`src/rtl/tx_uart_logic_pkg.sv`:
```
// Shared UART packet definitions: FSM states, checksum width and frame field order.
// The receiver side imports the same package so both ends agree on framing.
package tx_uart_logic_pkg;

    localparam int CSUM_W = 8;

    typedef enum logic [2:0] {
        IDLE,
        CMD,
        LEN,
        FETCH,
        DATA,
        CSUM,
        WAIT,
        DONE
    } uart_state_e;

    // Bytes go out on the line in this order: command, length, payload, checksum.
    typedef enum logic [1:0] {
        FIELD_CMD,
        FIELD_LEN,
        FIELD_DATA,
        FIELD_CSUM
    } frame_field_e;

    // States in which exactly one byte is handed to the byte transmitter.
    function automatic logic is_byte_state(uart_state_e s);
        return (s == CMD) || (s == LEN) || (s == DATA) || (s == CSUM);
    endfunction

endpackage

```
`src/rtl/tx_uart_logic_if.sv`:
```
// Byte-transmitter and payload-buffer side of the packet sender.
// master = packet logic, slave = transmitter plus buffer.
interface tx_uart_logic_if
    import tx_uart_logic_pkg::*;
#(
    parameter int NUMBER = 256
);
    localparam int ADDR_W = $clog2(NUMBER);

    logic [ADDR_W-1:0] rd_addr;
    logic [CSUM_W-1:0] rd_data;
    logic [CSUM_W-1:0] tx_data;
    logic              tx_start;
    logic              tx_done;

    modport master (
        output rd_addr,
        output tx_data,
        output tx_start,
        input  rd_data,
        input  tx_done
    );

    modport slave (
        input  rd_addr,
        input  tx_data,
        input  tx_start,
        output rd_data,
        output tx_done
    );

endinterface

```
`src/rtl/tx_uart_logic_csum.sv`:
```
// Packet checksum accumulator shared by transmitter and receiver.
// The sum wraps modulo 2^CSUM_W; result is the inverted running sum.
module uart_pkt_csum
    import tx_uart_logic_pkg::*;
(
    input  logic              clk,
    input  logic              reset,
    input  logic              clear,
    input  logic              add,
    input  logic [CSUM_W-1:0] data,
    output logic [CSUM_W-1:0] result
);

    logic [CSUM_W-1:0] sum;

    // Running byte sum; clear starts a new frame and wins over add.
    always_ff @(posedge clk or negedge reset) begin
        if (!reset) begin
            sum <= '0;
        end else if (clear) begin
            sum <= '0;
        end else if (add) begin
            sum <= sum + data;
        end
    end

    assign result = ~sum;

endmodule

```
`src/rtl/tx_uart_logic.sv`:
```
// Packet sender: frames cmd, len, payload and checksum onto a byte-level UART
// transmitter, reading the payload from an external synchronous buffer.
module tx_uart_logic
    import tx_uart_logic_pkg::*;
#(
    parameter int NUMBER  = 256,
    parameter int TIMEOUT = 100000
) (
    input  logic            clk,
    input  logic            reset,
    input  logic            pck_start,
    input  logic [7:0]      cmd_tx,
    input  logic [7:0]      len_tx,
    tx_uart_logic_if.master bus,
    output logic            busy,
    output logic            pck_done,
    output logic            err
);

    localparam int ADDR_W = $clog2(NUMBER);
    localparam int TW     = $clog2(TIMEOUT + 1);

    uart_state_e       state;
    uart_state_e       state_n;
    frame_field_e      last_field;
    frame_field_e      cur_field;
    logic [7:0]        cmd_q;
    logic [7:0]        len_q;
    logic [7:0]        data_cnt;
    logic [ADDR_W-1:0] addr_q;
    logic [7:0]        tx_data_q;
    logic [TW-1:0]     tcnt;
    logic              err_q;
    logic              accept;
    logic              reject;
    logic              timeout_hit;
    logic              len_ok;
    logic [7:0]        cur_byte;
    logic [7:0]        csum_result;

    assign len_ok = ({1'b0, len_tx} <= 9'(NUMBER));

    // Next-state and per-state byte selection; pck_start only counts in IDLE.
    always_comb begin
        state_n     = state;
        accept      = 1'b0;
        reject      = 1'b0;
        timeout_hit = 1'b0;
        cur_byte    = tx_data_q;
        cur_field   = FIELD_CMD;
        case (state)
            IDLE: begin
                if (pck_start) begin
                    if (len_ok) begin
                        accept  = 1'b1;
                        state_n = CMD;
                    end else begin
                        reject = 1'b1;
                    end
                end
            end
            CMD: begin
                cur_byte  = cmd_q;
                cur_field = FIELD_CMD;
                state_n   = WAIT;
            end
            LEN: begin
                cur_byte  = len_q;
                cur_field = FIELD_LEN;
                state_n   = WAIT;
            end
            FETCH: begin
                state_n = DATA;
            end
            DATA: begin
                cur_byte  = bus.rd_data;
                cur_field = FIELD_DATA;
                state_n   = WAIT;
            end
            CSUM: begin
                cur_byte  = csum_result;
                cur_field = FIELD_CSUM;
                state_n   = WAIT;
            end
            WAIT: begin
                if (bus.tx_done) begin
                    case (last_field)
                        FIELD_CMD:  state_n = LEN;
                        FIELD_LEN:  state_n = (len_q != 8'd0) ? FETCH : CSUM;
                        FIELD_DATA: state_n = (data_cnt == len_q) ? CSUM : FETCH;
                        FIELD_CSUM: state_n = DONE;
                        default:    state_n = IDLE;
                    endcase
                end else if (tcnt == TW'(TIMEOUT - 1)) begin
                    timeout_hit = 1'b1;
                    state_n     = IDLE;
                end
            end
            DONE: begin
                state_n = IDLE;
            end
            default: begin
                state_n = IDLE;
            end
        endcase
    end

    // State register plus frame bookkeeping: latched request, address, byte count and timeout.
    always_ff @(posedge clk or negedge reset) begin
        if (!reset) begin
            state      <= IDLE;
            last_field <= FIELD_CMD;
            cmd_q      <= '0;
            len_q      <= '0;
            data_cnt   <= '0;
            addr_q     <= '0;
            tx_data_q  <= '0;
            tcnt       <= '0;
            err_q      <= 1'b0;
        end else begin
            state <= state_n;
            err_q <= reject | timeout_hit;
            tcnt  <= ((state == WAIT) && (state_n == WAIT)) ? tcnt + 1'b1 : '0;
            if (accept) begin
                cmd_q    <= cmd_tx;
                len_q    <= len_tx;
                data_cnt <= '0;
                addr_q   <= '0;
            end
            if (is_byte_state(state)) begin
                tx_data_q  <= cur_byte;
                last_field <= cur_field;
            end
            if (state == DATA) begin
                addr_q   <= addr_q + 1'b1;
                data_cnt <= data_cnt + 8'd1;
            end
            if ((state == WAIT) && (state_n == CSUM)) begin
                addr_q <= '0;
            end
        end
    end

    uart_pkt_csum u_csum (
        .clk    (clk),
        .reset  (reset),
        .clear  (accept),
        .add    (is_byte_state(state) && (state != CSUM)),
        .data   (cur_byte),
        .result (csum_result)
    );

    assign bus.tx_start = is_byte_state(state);
    assign bus.tx_data  = is_byte_state(state) ? cur_byte : tx_data_q;
    assign bus.rd_addr  = addr_q;
    assign busy         = (state != IDLE) && (state != DONE);
    assign pck_done     = (state == DONE);
    assign err          = err_q;

endmodule

```
`src/flat_wrapper.sv`:
```
// flat-port wrapper written by rule: the top's interface ports become plain ports
module tx_uart_logic_flat import tx_uart_logic_pkg::*;
#(
    parameter int NUMBER  = 256,
    parameter int TIMEOUT = 100000
)
  (clk, reset, pck_start, cmd_tx, len_tx, busy, pck_done, err, bus_rd_addr, bus_tx_data, bus_tx_start, bus_rd_data, bus_tx_done);
  tx_uart_logic_if #(.NUMBER(NUMBER)) bus_i ();
  input  logic clk;
  input  logic reset;
  input  logic pck_start;
  input  logic [7:0] cmd_tx;
  input  logic [7:0] len_tx;
  output logic busy;
  output logic pck_done;
  output logic err;
  output wire logic [$bits(bus_i.rd_addr)-1:0] bus_rd_addr;
  output wire logic [$bits(bus_i.tx_data)-1:0] bus_tx_data;
  output wire logic [$bits(bus_i.tx_start)-1:0] bus_tx_start;
  input wire logic [$bits(bus_i.rd_data)-1:0] bus_rd_data;
  input wire logic [$bits(bus_i.tx_done)-1:0] bus_tx_done;
  assign bus_rd_addr = bus_i.rd_addr;
  assign bus_tx_data = bus_i.tx_data;
  assign bus_tx_start = bus_i.tx_start;
  assign bus_i.rd_data = bus_rd_data;
  assign bus_i.tx_done = bus_tx_done;
  tx_uart_logic #(.NUMBER(NUMBER), .TIMEOUT(TIMEOUT)) u_core (.clk(clk), .reset(reset), .pck_start(pck_start), .cmd_tx(cmd_tx), .len_tx(len_tx), .bus(bus_i), .busy(busy), .pck_done(pck_done), .err(err));
endmodule
```
`config.mk`:
```
export PLATFORM = ihp-sg13g2
export DESIGN_NAME = tx_uart_logic_flat
export DESIGN_NICKNAME = d
export VERILOG_FILES = /design/src/rtl/tx_uart_logic_pkg.sv /design/src/rtl/tx_uart_logic_if.sv /design/src/rtl/tx_uart_logic_csum.sv /design/src/rtl/tx_uart_logic.sv /design/src/flat_wrapper.sv
export SDC_FILE = /design/constraint.sdc
export NUM_CORES = 1
export LEC_CHECK = 0
export BUFFER_PORTS_ARGS = -buffer_cell sg13g2_buf_2
export CORE_MARGIN = 20
export CORE_UTILIZATION = 53
export CTS_BUF_LIST = sg13g2_buf_16
export CTS_CLUSTER_SIZE = 7
export DETAILED_ROUTE_END_ITERATION = 7
export HOLD_SLACK_MARGIN = 0.05
export PLACE_DENSITY = 0.78
export REMOVE_ABC_BUFFERS = 1
export SLEW_MARGIN = 10
export SYNTH_ARGS = -nofsm -noshare
export SYNTH_HDL_FRONTEND = slang
export SYNTH_HIERARCHICAL = 1
export SYNTH_SLANG_ARGS = --single-unit
```
`constraint.sdc`:
```
create_clock -name clk -period 2.1 [get_ports clk]
set_input_delay 0.42 -clock clk [delete_from_list [all_inputs] [get_ports clk]]
set_output_delay 0.42 -clock clk [all_outputs]
set_load 0.02 [all_outputs]
```
# Word level (Yosys, flattened, before mapping)
# Cells that the tools add are included.
[classes] add_sub_neg=4 n_eq_ne=16 mux=22 bitwise=1 n_reduce_logical=15
[op_table] operator="two-way mux 8 bit" n=7
[op_table] operator="case mux 8 bit (4 select lines)" n=1
[op_table] operator="== test 3 bit (second input constant)" n=6
[op_table] operator="adder 17 x 1 -> 17 bit (second input constant)" n=1
[op_table] operator="== test 17 bit (second input constant)" n=1
[op_table] operator="two-way mux 17 bit" n=1
[op_table] operator="adder 8 x 1 -> 8 bit (second input constant)" n=2
[op_table] operator="two-way mux 3 bit" n=5
[op_table] operator="case mux 3 bit (5 select lines)" n=1
[op_table] operator="case mux 3 bit (4 select lines)" n=1
[op_table] operator="adder 8 bit" n=1
[op_table] operator="== test 8 bit" n=1
[op_table] operator="NOT 8 bit" n=1
[op_table] operator="nonzero test 8 bit" n=1
[op_table] operator="== test 3 x 2 -> 1 bit (second input constant)" n=2
[op_table] operator="!= test 3 bit (second input constant)" n=2
[op_table] operator="case mux 2 bit (3 select lines)" n=1
[op_table] operator="nonzero test 3 bit" n=2
[op_table] operator="two-way mux 1 bit" n=5
[op_table] operator="== test 2 bit (second input constant)" n=2
[op_table] operator="logical AND 1 bit" n=4
[op_table] operator="nonzero test 2 bit" n=2
[op_table] operator="OR reduction 4 bit" n=1
[op_table] operator="== test 3 x 1 -> 1 bit (second input constant)" n=1
[op_table] operator="other kinds (4)" n=6
[word_totals] reg_bits=71 input_bits=28 out_inout_bits=20 elab_cells=68

# Logic depth before layout (Yosys ltp)
# Gate-level depths: netlist (run 1).
[logic_depth] ltp_word=8 ltp_mapped=12 ltp_nobuf=10

# Modules after synthesis
# Netlist (run 1), hierarchy kept.
[by_module_without_submodules] module="tx_uart_logic" instances=1 cells_each=325 area_per_inst_um2=5834.5
[by_module_without_submodules] module="uart_pkt_csum" instances=1 cells_each=92 area_per_inst_um2=1199.2

# Worst setup path before layout (run 1)
# OpenSTA, ideal clock, no wires.
[synth_path] path_type="flip-flop to flip-flop" startpoint="register u_core.state[0]" endpoint="register u_core.u_csum.sum[6]" arrival_ns=2.061 path_slack_ns=-0.079 path_stages_with_launch=12 path_buffers=1 synth_period_minus_slack_ns=2.179 path_cell_list="dfrbpq_1 buf_2 nor2_1 xor2_1 a22oi_1 o21ai_1 a22oi_1 o21ai_1 a21oi_2 a221oi_1 mux2_1 mux2_1"
[synth_via] elab_chain_len=6 word_cells_on_any_way=16
[synth_rtl] item="from (decl)" line_no="tx_uart_logic.sv:23" source="uart_state_e state;"
[synth_rtl] item="from (signal assigned)" line_no="tx_uart_logic.sv:121" source="state <= state_n;"
[synth_rtl] item="branches (longest 6 deep; another with adder 8 bit)"
[synth_rtl] item="to (signal assigned)" line_no="tx_uart_logic_csum.sv:23" source="sum <= sum + data;"
[synth_rtl] item="to (decl)" line_no="tx_uart_logic_csum.sv:14" source="logic [CSUM_W-1:0] sum;"
# Parallel ways; which one is timed is not known. The select of a mux whose other input is x is not followed.
# A chain may end at the register's enable or synchronous reset.

# Final worst setup path (run 1)
# Ends and elaborated chain as after synthesis.

==> metrics.csv, run 1 <==
stage;metric;value;unit
final_layout;commonest non-fill, non-tap cells in the layout;71 x dfrbpq_1, 51 x buf_2, 46 x buf_1, 44 x nor2_1, 33 x inv_1;
worst_setup_path;CP most frequent cell;mux2_1;
flow_run;Max Cap Viol;0;
worst_setup_path;Crit Path Class;flop to flop;
worst_setup_path;Critical Path RT;2.19;ns
route;Pre-antenna DRT Iters;4;
logic_synthesis;Syn Inst Count;417;
floorplan;Site Rows;29;
final_layout;Nets;545;
global_routing;largest net degree at the start of global routing;17;
logic_synthesis;Syn Area/Cell;16.9;sq um
run_status;failing checks;fanout limit;
floorplan;Die Wd;155;um
placed_design;dpl cells;495;
timing;RSZ-0062 raised after global routing;no;
logic_synthesis;Synth area leader;dfrbpq_1;
logic_synthesis;#FFs+latches synth;71;
floorplan;n_taps;0;
clocking;post-cts hold buffer count;0;
global_routing;total grt overflow;0;
logic_synthesis;most used flip-flop cell after synthesis;dfrbpq_1;
timing;final setup skew;0.00524;ns
global_routing;overall global routing resource usage;7.74;%
route;WL per Instance;25.5;um
placed_design;GPL Wtd Cong;0.522;
clocking;CTS sink count;71;
worst_setup_path;critical path launch point;u_core/state[0]$_DFF_PN0_;
worst_setup_path;Largest stage delay, worst path;0.22;ns
worst_setup_path;slowest cell on the critical path;dfrbpq_1;
placed_design;IO buf count;47;
route;via/cell ratio;6.43;
power;Peak VDD IR;9.98;mV
final_layout;Util after Layout;67.8;%
timing;post-route setup TNS;0;ns
route;Vias;3369;
worst_setup_path;CP Capture Type;flop;
global_routing;initial antenna violation count;0;
global_routing;vias in the first global route;3170;
route;1st-iter DRT viols;238;
clocking;worst skew pair latency;0.21;ns
hold_path;Hold WC Path Type;flop to flop;
final_layout;commonest non-fill, non-tap cell in the layout;dfrbpq_1;
clocking;CTS max path bufs;2;
final_layout;fraction of layout cells with a size suffix above 1;14.1;%
timing;Slew @ Worst Pin;0.379;ns
logic_synthesis;Synth Cell Area;7030;sq um
power;Design Power;6.62;mW
clocking;Num CTS Buffers;17;
floorplan;die footprint;24100;sq um
timing;final worst slack;0.183;ns
logic_synthesis;ranking of synthesized cells by area;dfrbpq_1 49%, mux2_1 7.2%, nor2_1 4.6%;
timing;count of endpoints failing setup in the final report;0;
final_layout;Finished Layout Cells;524;
logic_synthesis;sequential area share after synthesis;49.5;%
clocking;CTS tree;built;
final_layout;Area Growth Syn to Fin;21.3;%
floorplan;Starting Density;55.9;%
final_layout;# diodes;0;
hold_path;worst hold path startpoint;u_core/tcnt[0]$_DFF_PN0_;
route;DRC viols;0;
clocking;CTS H-tree depth;4;
power;PwrDens;776;nW/um^2
logic_synthesis;yosys warns;5;
worst_setup_path;crit path max fanout;7;
logic_synthesis;Synth cell types;31;
worst_setup_path;r2r startpoint;u_core/state[0]$_DFF_PN0_;
global_routing;first-pass GRT wire length;20700;um
placed_design;Post-DP Area;7680;sq um
route;DRT antenna net count;0;
timing;min cycle time layout;1.92;ns
power;Lkg Pwr;310;nW
clocking;clock transition at the registers of the reported paths;0.02;ns
worst_setup_path;Startpoint Class;flop;
floorplan;Die H;155;um
worst_setup_path;arrival time worst endpoint;2.01;ns
placed_design;DPL Wire Length;10100;um
logic_synthesis;Synth top area share;49.5;%
clocking;Root Buffer;buf_16;
floorplan;IO Count;48;
timing;max-fanout violation count;1;
timing;period utilization;91.3;%
timing;Relative slew margins;84.9;%
floorplan;Core Region;12600;sq um
timing;Final Hold Viols;0;
worst_setup_path;worst-path cell chain;buf_1, mux2_1, a22oi_1, o21ai_1, nand2_1, o21ai_1, buf_1, a21oi_1, a221oi_1, mux2_1, mux2_1;
final_layout;final instance area;8530;sq um
timing;Fmax;522;MHz
run_status;status;complete, but fails checks;
placed_design;dpl ws;0.0711;ns
timing;max-slew violations;0;
timing;Fin Hold WS;0.314;ns
route;final WL;13300;um
worst_setup_path;reg-to-reg slack, setup;0.18;ns
final_layout;fillers;606;
-- final cells by class --
class	count	area, sq um	share of cell area, %
clock inverters	9	49.0	0.574
clock buffers	17	771	9.04
flip-flops and latches	71	3480	40.8
inverters	24	131	1.53
repair buffers	97	797	9.34
multi-input cells	306	3300	38.7
-- synth_stat cells (2+ instances only) --
master    instances
a21o_1            5
nor2b_1           8
and2_1            7
buf_2             5
dfrbpq_1         71
nand4_1          13
o21ai_1          30
nand3_1          20
mux2_1           28
nor2_1           45
a22oi_1          19
nor4_1            6
nand3b_1          3
nor2_2            2
buf_1            11
nor3_1           10
inv_1            24
and3_1            2
and4_1            6
nand2_1          26
or2_1             7
xor2_1           20
xnor2_1          14
a21oi_1          15
nand2b_1         11
or3_1             2
a221oi_1          3
-- critical path: cells and delay by family, from the launching register on --
family                 cells  cell delay [ns]
buffers and inverters      2             0.37
multiplexers               3             0.51
AND/OR/NAND/NOR            1             0.11
flip-flops                 1             0.22
AO/OA/AOI/OAI              5             0.60
-- cell families after synthesis --
logic type                after synthesis  share of synthesized area [%]
xor gates and xnor gates               34                           7.02
AOI/OAI and AO/OA                      73                           10.5
DFF                                    71                           49.5
muxes                                  29                           7.76
buffers and inverters                  40                           3.64
and+or+nand+nor                       170                           21.7
-- layer usage --
metal / global-route usage [%] / wire (um) / vias to the layer above
Metal5: 0 / 0 / -
Metal3: 10.9 / 5520 / 109
Metal4: 0.115 / 523 / 0
Metal1: - / - / 1725
Metal2: 21.2 / 7310 / 1535
-- report_power, final --
| group | switching, mW | internal [mW] | total, mW |
|---|---|---|---|
| Clock | 0.471 | 1.18 | 1.65 |
| Sequential | 0.298 | 2.49 | 2.79 |
| Combinational | 1.22 | 0.955 | 2.18 |
| Total | 1.99 | 4.63 | 6.62 |
-- flip-flops by register name, summed over array words and instances (netlist names) --
name                count
u_core/tcnt            17
u_core/state            3
u_core/tx_data_q        8
u_core/cmd_q            8
u_core/last_field       2
u_core/u_csum/sum       8
u_core/len_q            8
u_core/bus.rd_addr      8
u_core/err              1
u_core/data_cnt         8
-- final timing paths --
kind / to / depth (start not counted)
setup / recovery: u_core/u_csum/sum[6]$_DFFE_PN0P_ / 11
hold / removal: u_core/tcnt[0]$_DFF_PN0_ / 1
setup reg to reg: u_core/u_csum/sum[6]$_DFFE_PN0P_ / 11
hold reg to reg: u_core/tcnt[0]$_DFF_PN0_ / 1
max in group asynchronous: u_core/tx_data_q[6]$_DFF_PN0_ / 3
min in group asynchronous: u_core/cmd_q[7]$_DFFE_PN0P_ / 1
-- what timing repair did --
action / in CTS / in global routing
setup endpoints to repair: 0 / 2
setup buffers: 0 / 3
resized for setup: 0 / 1
(Power assumes the default switching activity.)
==> inputs of run 2 (changes only) <==
--- a/config.mk
+++ b/config.mk
@@ -5,14 +5,14 @@
 export SDC_FILE = /design/constraint.sdc
 export NUM_CORES = 1
 export LEC_CHECK = 0
-export BUFFER_PORTS_ARGS = -buffer_cell sg13g2_buf_2
 export CORE_MARGIN = 20
-export CORE_UTILIZATION = 53
+export CORE_UTILIZATION = 55
 export CTS_BUF_LIST = sg13g2_buf_16
 export CTS_CLUSTER_SIZE = 7
 export DETAILED_ROUTE_END_ITERATION = 7
+export DONT_BUFFER_PORTS = 1
 export HOLD_SLACK_MARGIN = 0.05
-export PLACE_DENSITY = 0.78
+export PLACE_DENSITY = 0.76
 export REMOVE_ABC_BUFFERS = 1
 export SLEW_MARGIN = 10
 export SYNTH_ARGS = -nofsm -noshare
==> metrics.csv, run 2 (synthesized netlist as in run 1, its figures left out) <==
stage;metric;value;unit;change
run_status;status;complete, but fails checks;;unchanged
run_status;failing checks;fanout limit;;unchanged
worst_setup_path;critical path launch point;u_core/state[2]$_DFF_PN0_;;was u_core/state[0]$_DFF_PN0_
placed_design;dpl ws;0.0956;ns;was 0.0711 ns
final_layout;final instance area;7990;sq um;was 8530 sq um
final_layout;register area;3480;sq um;unchanged
timing;Fmax;522;MHz;about the same
power;sw frac;29.7;%;was 30.1%
power;Peak VDD IR;10.9;mV;was 9.98 mV
floorplan;Starting Density;56.9;%;was 55.9%
clocking;CTS max path bufs;2;;unchanged
global_routing;largest net degree at the start of global routing;72;;was 17
worst_setup_path;crit path max fanout;5;;was 7
final_layout;most flop-heavy register;u_core/tcnt;;unchanged
clocking;CTS tree;built;;unchanged
power;sequential share of power;44.1;%;was 42.2%
floorplan;die footprint;23400;sq um;was 24100 sq um
timing;Relative slew margins;86.9;%;was 84.9%
power;Switch Pwr;1.90;mW;was 1.99 mW
timing;RSZ-0062 raised after global routing;no;;unchanged
global_routing;total grt overflow;0;;unchanged
timing;count of endpoints failing setup in the final report;0;;unchanged
timing;final worst slack;0.183;ns;about the same
route;1st-iter DRT viols;146;;was 238
power;Pint;4.51;mW;was 4.63 mW
floorplan;Site Rows;29;;unchanged
route;DRC viols;0;;unchanged
floorplan;IO Count;48;;unchanged
route;DRT antenna net count;0;;unchanged
worst_setup_path;Crit path max-delay family;compound AO/OA/AOI/OAI gates;;unchanged
route;Top Metal Used;Metal4;;unchanged
route;Metal4 routed WL;344;um;was 523 um
floorplan;Die Wd;153;um;was 155 um
power;clock power share;25.5;%;was 24.9%
placed_design;GPL Wtd Cong;0.512;;was 0.522
worst_setup_path;Crit Path Class;flop to flop;;unchanged
worst_setup_path;worst path bufs/invs;3;;was 2
power;Comb pwr share;30.4;%;was 32.9%
route;Pre-antenna DRT Iters;4;;unchanged
worst_setup_path;slowest cell on the critical path;dfrbpq_1;;unchanged
timing;period utilization;91.3;%;about the same
flow_run;Max Cap Viol;0;;unchanged
final_layout;commonest non-fill, non-tap cell in the layout;dfrbpq_1;;unchanged
final_layout;fillers;620;;was 606
worst_setup_path;r2r startpoint;u_core/state[2]$_DFF_PN0_;;was u_core/state[0]$_DFF_PN0_
global_routing;overall global routing resource usage;7.28;%;was 7.74%
route;WL Metal3;5100;um;was 5520 um
worst_setup_path;arrival time worst endpoint;2.00;ns;was 2.01 ns
hold_path;Hold WC Path Type;flop to flop;;unchanged
timing;Fin Hold WS;0.311;ns;was 0.314 ns
clocking;clock transition at the registers of the reported paths;0.02;ns;about the same
route;wire length on Metal2;6780;um;was 7310 um
placed_design;Post-DP Area;7160;sq um;was 7680 sq um
global_routing;initial antenna violation count;0;;unchanged
clocking;Num CTS Buffers;17;;unchanged
timing;max-fanout violation count;1;;unchanged
worst_setup_path;CP Capture Type;flop;;unchanged
placed_design;dpl cells;435;;was 495
final_layout;fraction of layout cells with a size suffix above 1;5.63;%;was 14.1%
route;Vias;3076;;was 3369
placed_design;IO buf count;0;;was 47
route;WL per Instance;26.5;um;was 25.5 um
timing;post-route setup TNS;0;ns;unchanged
global_routing;vias in the first global route;3013;;was 3170
power;Lkg Pwr;322;nW;was 310 nW
final_layout;area of the multi-input gates;3300;sq um;unchanged
worst_setup_path;Critical Path RT;2.18;ns;was 2.19 ns
clocking;post-cts hold buffer count;0;;unchanged
worst_setup_path;worst-path cell chain;nor2_1, xor2_1, buf_1, a22oi_1, o21ai_1, nand2_1, o21ai_1, buf_1, a21oi_1, a221oi_1, buf_2, nand4_1, nand4_1;;was buf_1, mux2_1, a22oi_1, o21ai_1, nand2_1, o21ai_1, buf_1, a21oi_1, a221oi_1, mux2_1, mux2_1
worst_setup_path;Startpoint Class;flop;;unchanged
timing;max-slew violations;0;;unchanged
clocking;CTS sink count;71;;unchanged
power;PwrDens;802;nW/um^2;was 776 nW/um^2
placed_design;DPL Wire Length;9030;um;was 10100 um
hold_path;worst hold path startpoint;u_core/tcnt[0]$_DFF_PN0_;;unchanged
clocking;worst skew pair latency;0.21;ns;about the same
final_layout;Finished Layout Cells;462;;was 524
final_layout;Nets;483;;was 545
final_layout;Area Growth Syn to Fin;13.6;%;was 21.3%
worst_setup_path;Largest stage delay, worst path;0.20;ns;was 0.22 ns
timing;Slew @ Worst Pin;0.327;ns;was 0.379 ns
clocking;Root Buffer;buf_16;;unchanged
timing;min cycle time layout;1.92;ns;about the same
final_layout;commonest non-fill, non-tap cells in the layout;71 x dfrbpq_1, 45 x nor2_1, 33 x inv_1, 32 x buf_1, 30 x o21ai_1;;was 71 x dfrbpq_1, 51 x buf_2, 46 x buf_1, 44 x nor2_1, 33 x inv_1
route;final WL;12200;um;was 13300 um
final_layout;max reg flops;17;;unchanged
floorplan;n_taps;0;;unchanged
final_layout;# diodes;0;;unchanged
timing;Final Hold Viols;0;;unchanged
timing;final setup skew;0.00737;ns;was 0.00524 ns
global_routing;first-pass GRT wire length;19400;um;was 20700 um
route;via/cell ratio;6.66;;was 6.43
floorplan;Die H;153;um;was 155 um
clocking;CTS H-tree depth;4;;unchanged
floorplan;Core Region;12400;sq um;was 12600 sq um
run 2: cell count changes in the layout (fill, tap and decap cells not counted), sizes merged:
| cell | before | now |
|---|---|---|
| buf | 114 | 52 |
run 2: worst register-to-register path, delay by kind of cell, from the launching register on:
kind            cells  stage delay [ns]
buf+inv             3             0.46
simple gates        4             0.44
xor+xnor            1             0.20
compound gates      5             0.52
flops               1             0.20
run 2: timing repair:
| action | 4_1_cts | 5_1_grt |
|---|---|---|
| resized for setup | 0 | 2 |
| setup endpoints to repair | 0 | 2 |
| setup buffers | 0 | 1 |
run 2: worst paths after layout:
kind,slack (ns),cells after the start,end
min,0.31,1,u_core/tcnt[0]$_DFF_PN0_
min in group asynchronous,0.32,0,u_core/cmd_q[4]$_DFFE_PN0P_
min reg2reg,0.31,1,u_core/tcnt[0]$_DFF_PN0_
max in group asynchronous,1.72,0,u_core/bus.rd_addr[2]$_DFFE_PN0P_
max,0.18,13,u_core/u_csum/sum[7]$_DFFE_PN0P_
max reg2reg,0.18,13,u_core/u_csum/sum[7]$_DFFE_PN0P_
run 2: power groups by stage:
stage	registers (mW)	clock network [mW]	logic, mW
4_1_cts	2.83	1.65	1.93
3_3_place_gp	2.83	0	1.86
5_1_grt	2.88	1.71	2.14
2_1_floorplan	2.78	0	1.43
6_report	2.83	1.63	1.95
3_5_place_dp	2.84	0	1.91
run 2: metal layers:
layer | GRT usage, % | vias to the layer above
Metal4 | 0 | 0
Metal5 | 0 | -
Metal3 | 10.7 | 77
Metal2 | 19.6 | 1403
Metal1 | - | 1596
run 2: cell type report:
| cell class | count | area share (%) |
|---|---|---|
| Sequential cell | 71 | 43.5 |
| Multi-Input combinational cell | 306 | 41.3 |
| Clock buffer | 17 | 9.65 |
| Timing Repair Buffer | 35 | 3.25 |
| Inverter | 24 | 1.63 |
| Clock inverter | 9 | 0.613 |
run 2: stage by stage:
stage          power, mW  utilization, %
6_report            6.41            64.6
5_1_grt             6.73            64.6
3_3_place_gp        4.68            57.9
3_5_place_dp        4.75            57.9
4_1_cts             6.41            64.5
2_1_floorplan       4.21               -
==> inputs of run 3 (changes only) <==
--- a/config.mk
+++ b/config.mk
@@ -12,8 +12,9 @@
 export DETAILED_ROUTE_END_ITERATION = 7
 export DONT_BUFFER_PORTS = 1
 export HOLD_SLACK_MARGIN = 0.05
-export PLACE_DENSITY = 0.76
+export PLACE_DENSITY = 0.73
 export REMOVE_ABC_BUFFERS = 1
+export SKIP_LAST_GASP = 1
 export SLEW_MARGIN = 10
 export SYNTH_ARGS = -nofsm -noshare
 export SYNTH_HDL_FRONTEND = slang
==> constraint.sdc (replaced) <==
create_clock -name clk -period 1.8 [get_ports clk]
set_input_delay 0.36 -clock clk [delete_from_list [all_inputs] [get_ports clk]]
set_output_delay 0.36 -clock clk [all_outputs]
set_load 0.02 [all_outputs]
==> metrics.csv, run 3 (synthesized netlist as in run 1, its figures left out) <==
stage;metric;value;unit;change
worst_setup_path;Critical Path RT;1.88;ns;was 2.18 ns
global_routing;largest net degree at the start of global routing;72;;unchanged
final_layout;most flop-heavy register;u_core/tcnt;;unchanged
global_routing;overall global routing resource usage;7.80;%;was 7.28%
power;Design Power;7.86;mW;was 6.41 mW
hold_path;Hold WC Path Type;primary input to asynchronous set/reset pin;;was flop to flop
final_layout;Util after Layout;66.8;%;was 64.6%
worst_setup_path;crit path max fanout;5;;unchanged
final_layout;register area;3480;sq um;about the same
final_layout;max reg flops;17;;unchanged
floorplan;Core Region;12400;sq um;unchanged
global_routing;first-pass GRT wire length;20800;um;was 19400 um
placed_design;IO buf count;0;;unchanged
floorplan;n_taps;0;;unchanged
final_layout;fillers;588;;was 620
worst_setup_path;arrival time worst endpoint;2.00;ns;about the same
floorplan;Die Wd;153;um;unchanged
clocking;Num CTS Buffers;17;;unchanged
worst_setup_path;Largest stage delay, worst path;0.21;ns;was 0.20 ns
final_layout;Nets;512;;was 483
route;wire length on Metal2;7240;um;was 6780 um
flow_run;Max Cap Viol;0;;unchanged
worst_setup_path;r2r startpoint;u_core/state[0]$_DFF_PN0_;;was u_core/state[2]$_DFF_PN0_
power;Lkg Pwr;312;nW;was 322 nW
power;Peak VDD IR;12.2;mV;was 10.9 mV
timing;max-fanout violation count;1;;unchanged
timing;final setup skew;0.0107;ns;was 0.00737 ns
global_routing;initial antenna violation count;0;;unchanged
floorplan;Die H;153;um;unchanged
timing;RSZ-0062 raised after global routing;yes;;was no
final_layout;final instance area;8260;sq um;was 7990 sq um
worst_setup_path;Crit Path Class;flop to flop;;unchanged
power;PwrDens;952;nW/um^2;was 802 nW/um^2
final_layout;commonest non-fill, non-tap cell in the layout;dfrbpq_1;;unchanged
route;Metal4 routed WL;493;um;was 344 um
timing;Fmax;523;MHz;was 522 MHz
timing;period utilization;106;%;was 91.3%
route;Vias;3248;;was 3076
timing;Relative slew margins;88.8;%;was 86.9%
timing;count of endpoints failing setup in the final report;4;;was 0
timing;Slew @ Worst Pin;0.281;ns;was 0.327 ns
floorplan;Starting Density;56.9;%;unchanged
route;WL per Instance;26.6;um;was 26.5 um
global_routing;total grt overflow;0;;unchanged
timing;Final Hold Viols;0;;unchanged
clocking;worst skew pair latency;0.22;ns;was 0.21 ns
final_layout;commonest non-fill, non-tap cells in the layout;70 x dfrbpq_1, 52 x buf_1, 41 x nor2_1, 33 x inv_1, 30 x o21ai_1;;was 71 x dfrbpq_1, 45 x nor2_1, 33 x inv_1, 32 x buf_1, 30 x o21ai_1
route;final WL;13100;um;was 12200 um
worst_setup_path;Startpoint Class;flop;;unchanged
route;Pre-antenna DRT Iters;6;;was 4
run_status;failing checks;fanout limit, setup timing;;was fanout limit
clocking;clock transition at the registers of the reported paths;0.02;ns;about the same
placed_design;DPL Wire Length;9140;um;was 9030 um
final_layout;# diodes;0;;unchanged
worst_setup_path;CP Capture Type;flop;;unchanged
clocking;post-cts hold buffer count;0;;unchanged
clocking;CTS tree;built;;unchanged
clocking;Root Buffer;buf_16;;unchanged
worst_setup_path;critical path launch point;u_core/state[0]$_DFF_PN0_;;was u_core/state[2]$_DFF_PN0_
placed_design;GPL Wtd Cong;0.504;;was 0.512
clocking;CTS sink count;71;;unchanged
route;1st-iter DRT viols;169;;was 146
floorplan;IO Count;48;;unchanged
route;via/cell ratio;6.62;;was 6.66
floorplan;Site Rows;29;;unchanged
timing;final worst slack;-0.112;ns;was 0.183 ns
route;WL Metal3;5320;um;was 5100 um
final_layout;area of the multi-input gates;3320;sq um;was 3300 sq um
worst_setup_path;worst-path cell chain;nor2_2, xor2_1, buf_1, a22oi_1, o21ai_1, a22oi_1, o21ai_1, buf_2, a21oi_2, a221oi_1, buf_2, nand4_1, nand4_1;;was nor2_1, xor2_1, buf_1, a22oi_1, o21ai_1, nand2_1, o21ai_1, buf_1, a21oi_1, a221oi_1, buf_2, nand4_1, nand4_1
clocking;CTS max path bufs;2;;unchanged
final_layout;Area Growth Syn to Fin;17.4;%;was 13.6%
route;Top Metal Used;Metal5;;was Metal4
final_layout;fraction of layout cells with a size suffix above 1;8.35;%;was 5.63%
placed_design;Post-DP Area;7240;sq um;was 7160 sq um
run_status;status;complete, but fails checks;;unchanged
timing;max-slew violations;0;;unchanged
floorplan;die footprint;23400;sq um;unchanged
worst_setup_path;slowest cell on the critical path;dfrbpq_2;;was dfrbpq_1
clocking;CTS H-tree depth;4;;unchanged
global_routing;vias in the first global route;3192;;was 3013
timing;min cycle time layout;1.91;ns;was 1.92 ns
route;DRT antenna net count;0;;unchanged
route;DRC viols;0;;unchanged
run 3: cell types whose count changed in the layout (fill, tap and decap cells not counted), moves of 4 or more:
cell    previous run  this run
nor2_2             2         6
buf_1             32        52
nor2_1            45        41
buf_2              3        11
run 3: cell type report:
class | instances | share of cell area [%]
clock buffer | 17 | 9.34
sequential | 71 | 42.2
timing repair buffer | 64 | 6.07
clock inverter | 9 | 0.593
inverter | 24 | 1.58
multi-input combinational | 306 | 40.3
run 3: power breakdown:
group / switching, mW / internal (mW)
combinational: 1.46 / 1.18
clock: 0.537 / 1.37
sequential: 0.393 / 2.91
total: 2.39 / 5.47
run 3: through the flow:
step	setup slack (ns)	TNS (ns)	hold slack, ns	cells
after floorplan	-1.21	-35.36	0.283	401
after global placement	0.00227	0	0.297	445
after detailed placement	-0.0988	-0.209	0.307	445
after CTS	-0.0298	-0.0593	0.261	485
after global routing	-0.218	-0.863	0.216	491
final	-0.112	-0.369	0.256	491
run 3: metal layers:
metal / up-vias / GRT usage (%)
Metal1: 1658 / -
Metal2: 1493 / 21.1
Metal3: 95 / 11.3
Metal4: 2 / 0
Metal5: - / 0
run 3: timing repair:
item,CTS,global route
resized for setup,9,6
setup buffers,14,10
pin swaps,8,11
endpoints found under the setup margin,4,9
run 3: final timing paths:
| check | depth (start not counted) | end | slack (ns) |
|---|---|---|---|
| setup / recovery | 13 | u_core/u_csum/sum[7]$_DFFE_PN0P_ | -0.11 |
| hold / removal | 0 | u_core/len_q[3]$_DFFE_PN0P_ | 0.26 |
| setup reg to reg | 13 | u_core/u_csum/sum[7]$_DFFE_PN0P_ | -0.11 |
| hold reg to reg | 1 | u_core/tcnt[0]$_DFF_PN0_ | 0.31 |
| max in group asynchronous | 0 | u_core/tcnt[9]$_DFF_PN0_ | 1.46 |
| min in group clk | 1 | u_core/cmd_q[1]$_DFFE_PN0P_ | 0.27 |
run 3: critical path, delay by kind of cell, from the launching register on:
kind	cells	cell delay, ns
compound gates	6	0.70
xor+xnor	1	0.19
flops	1	0.21
simple gates	3	0.27
buf+inv	3	0.41
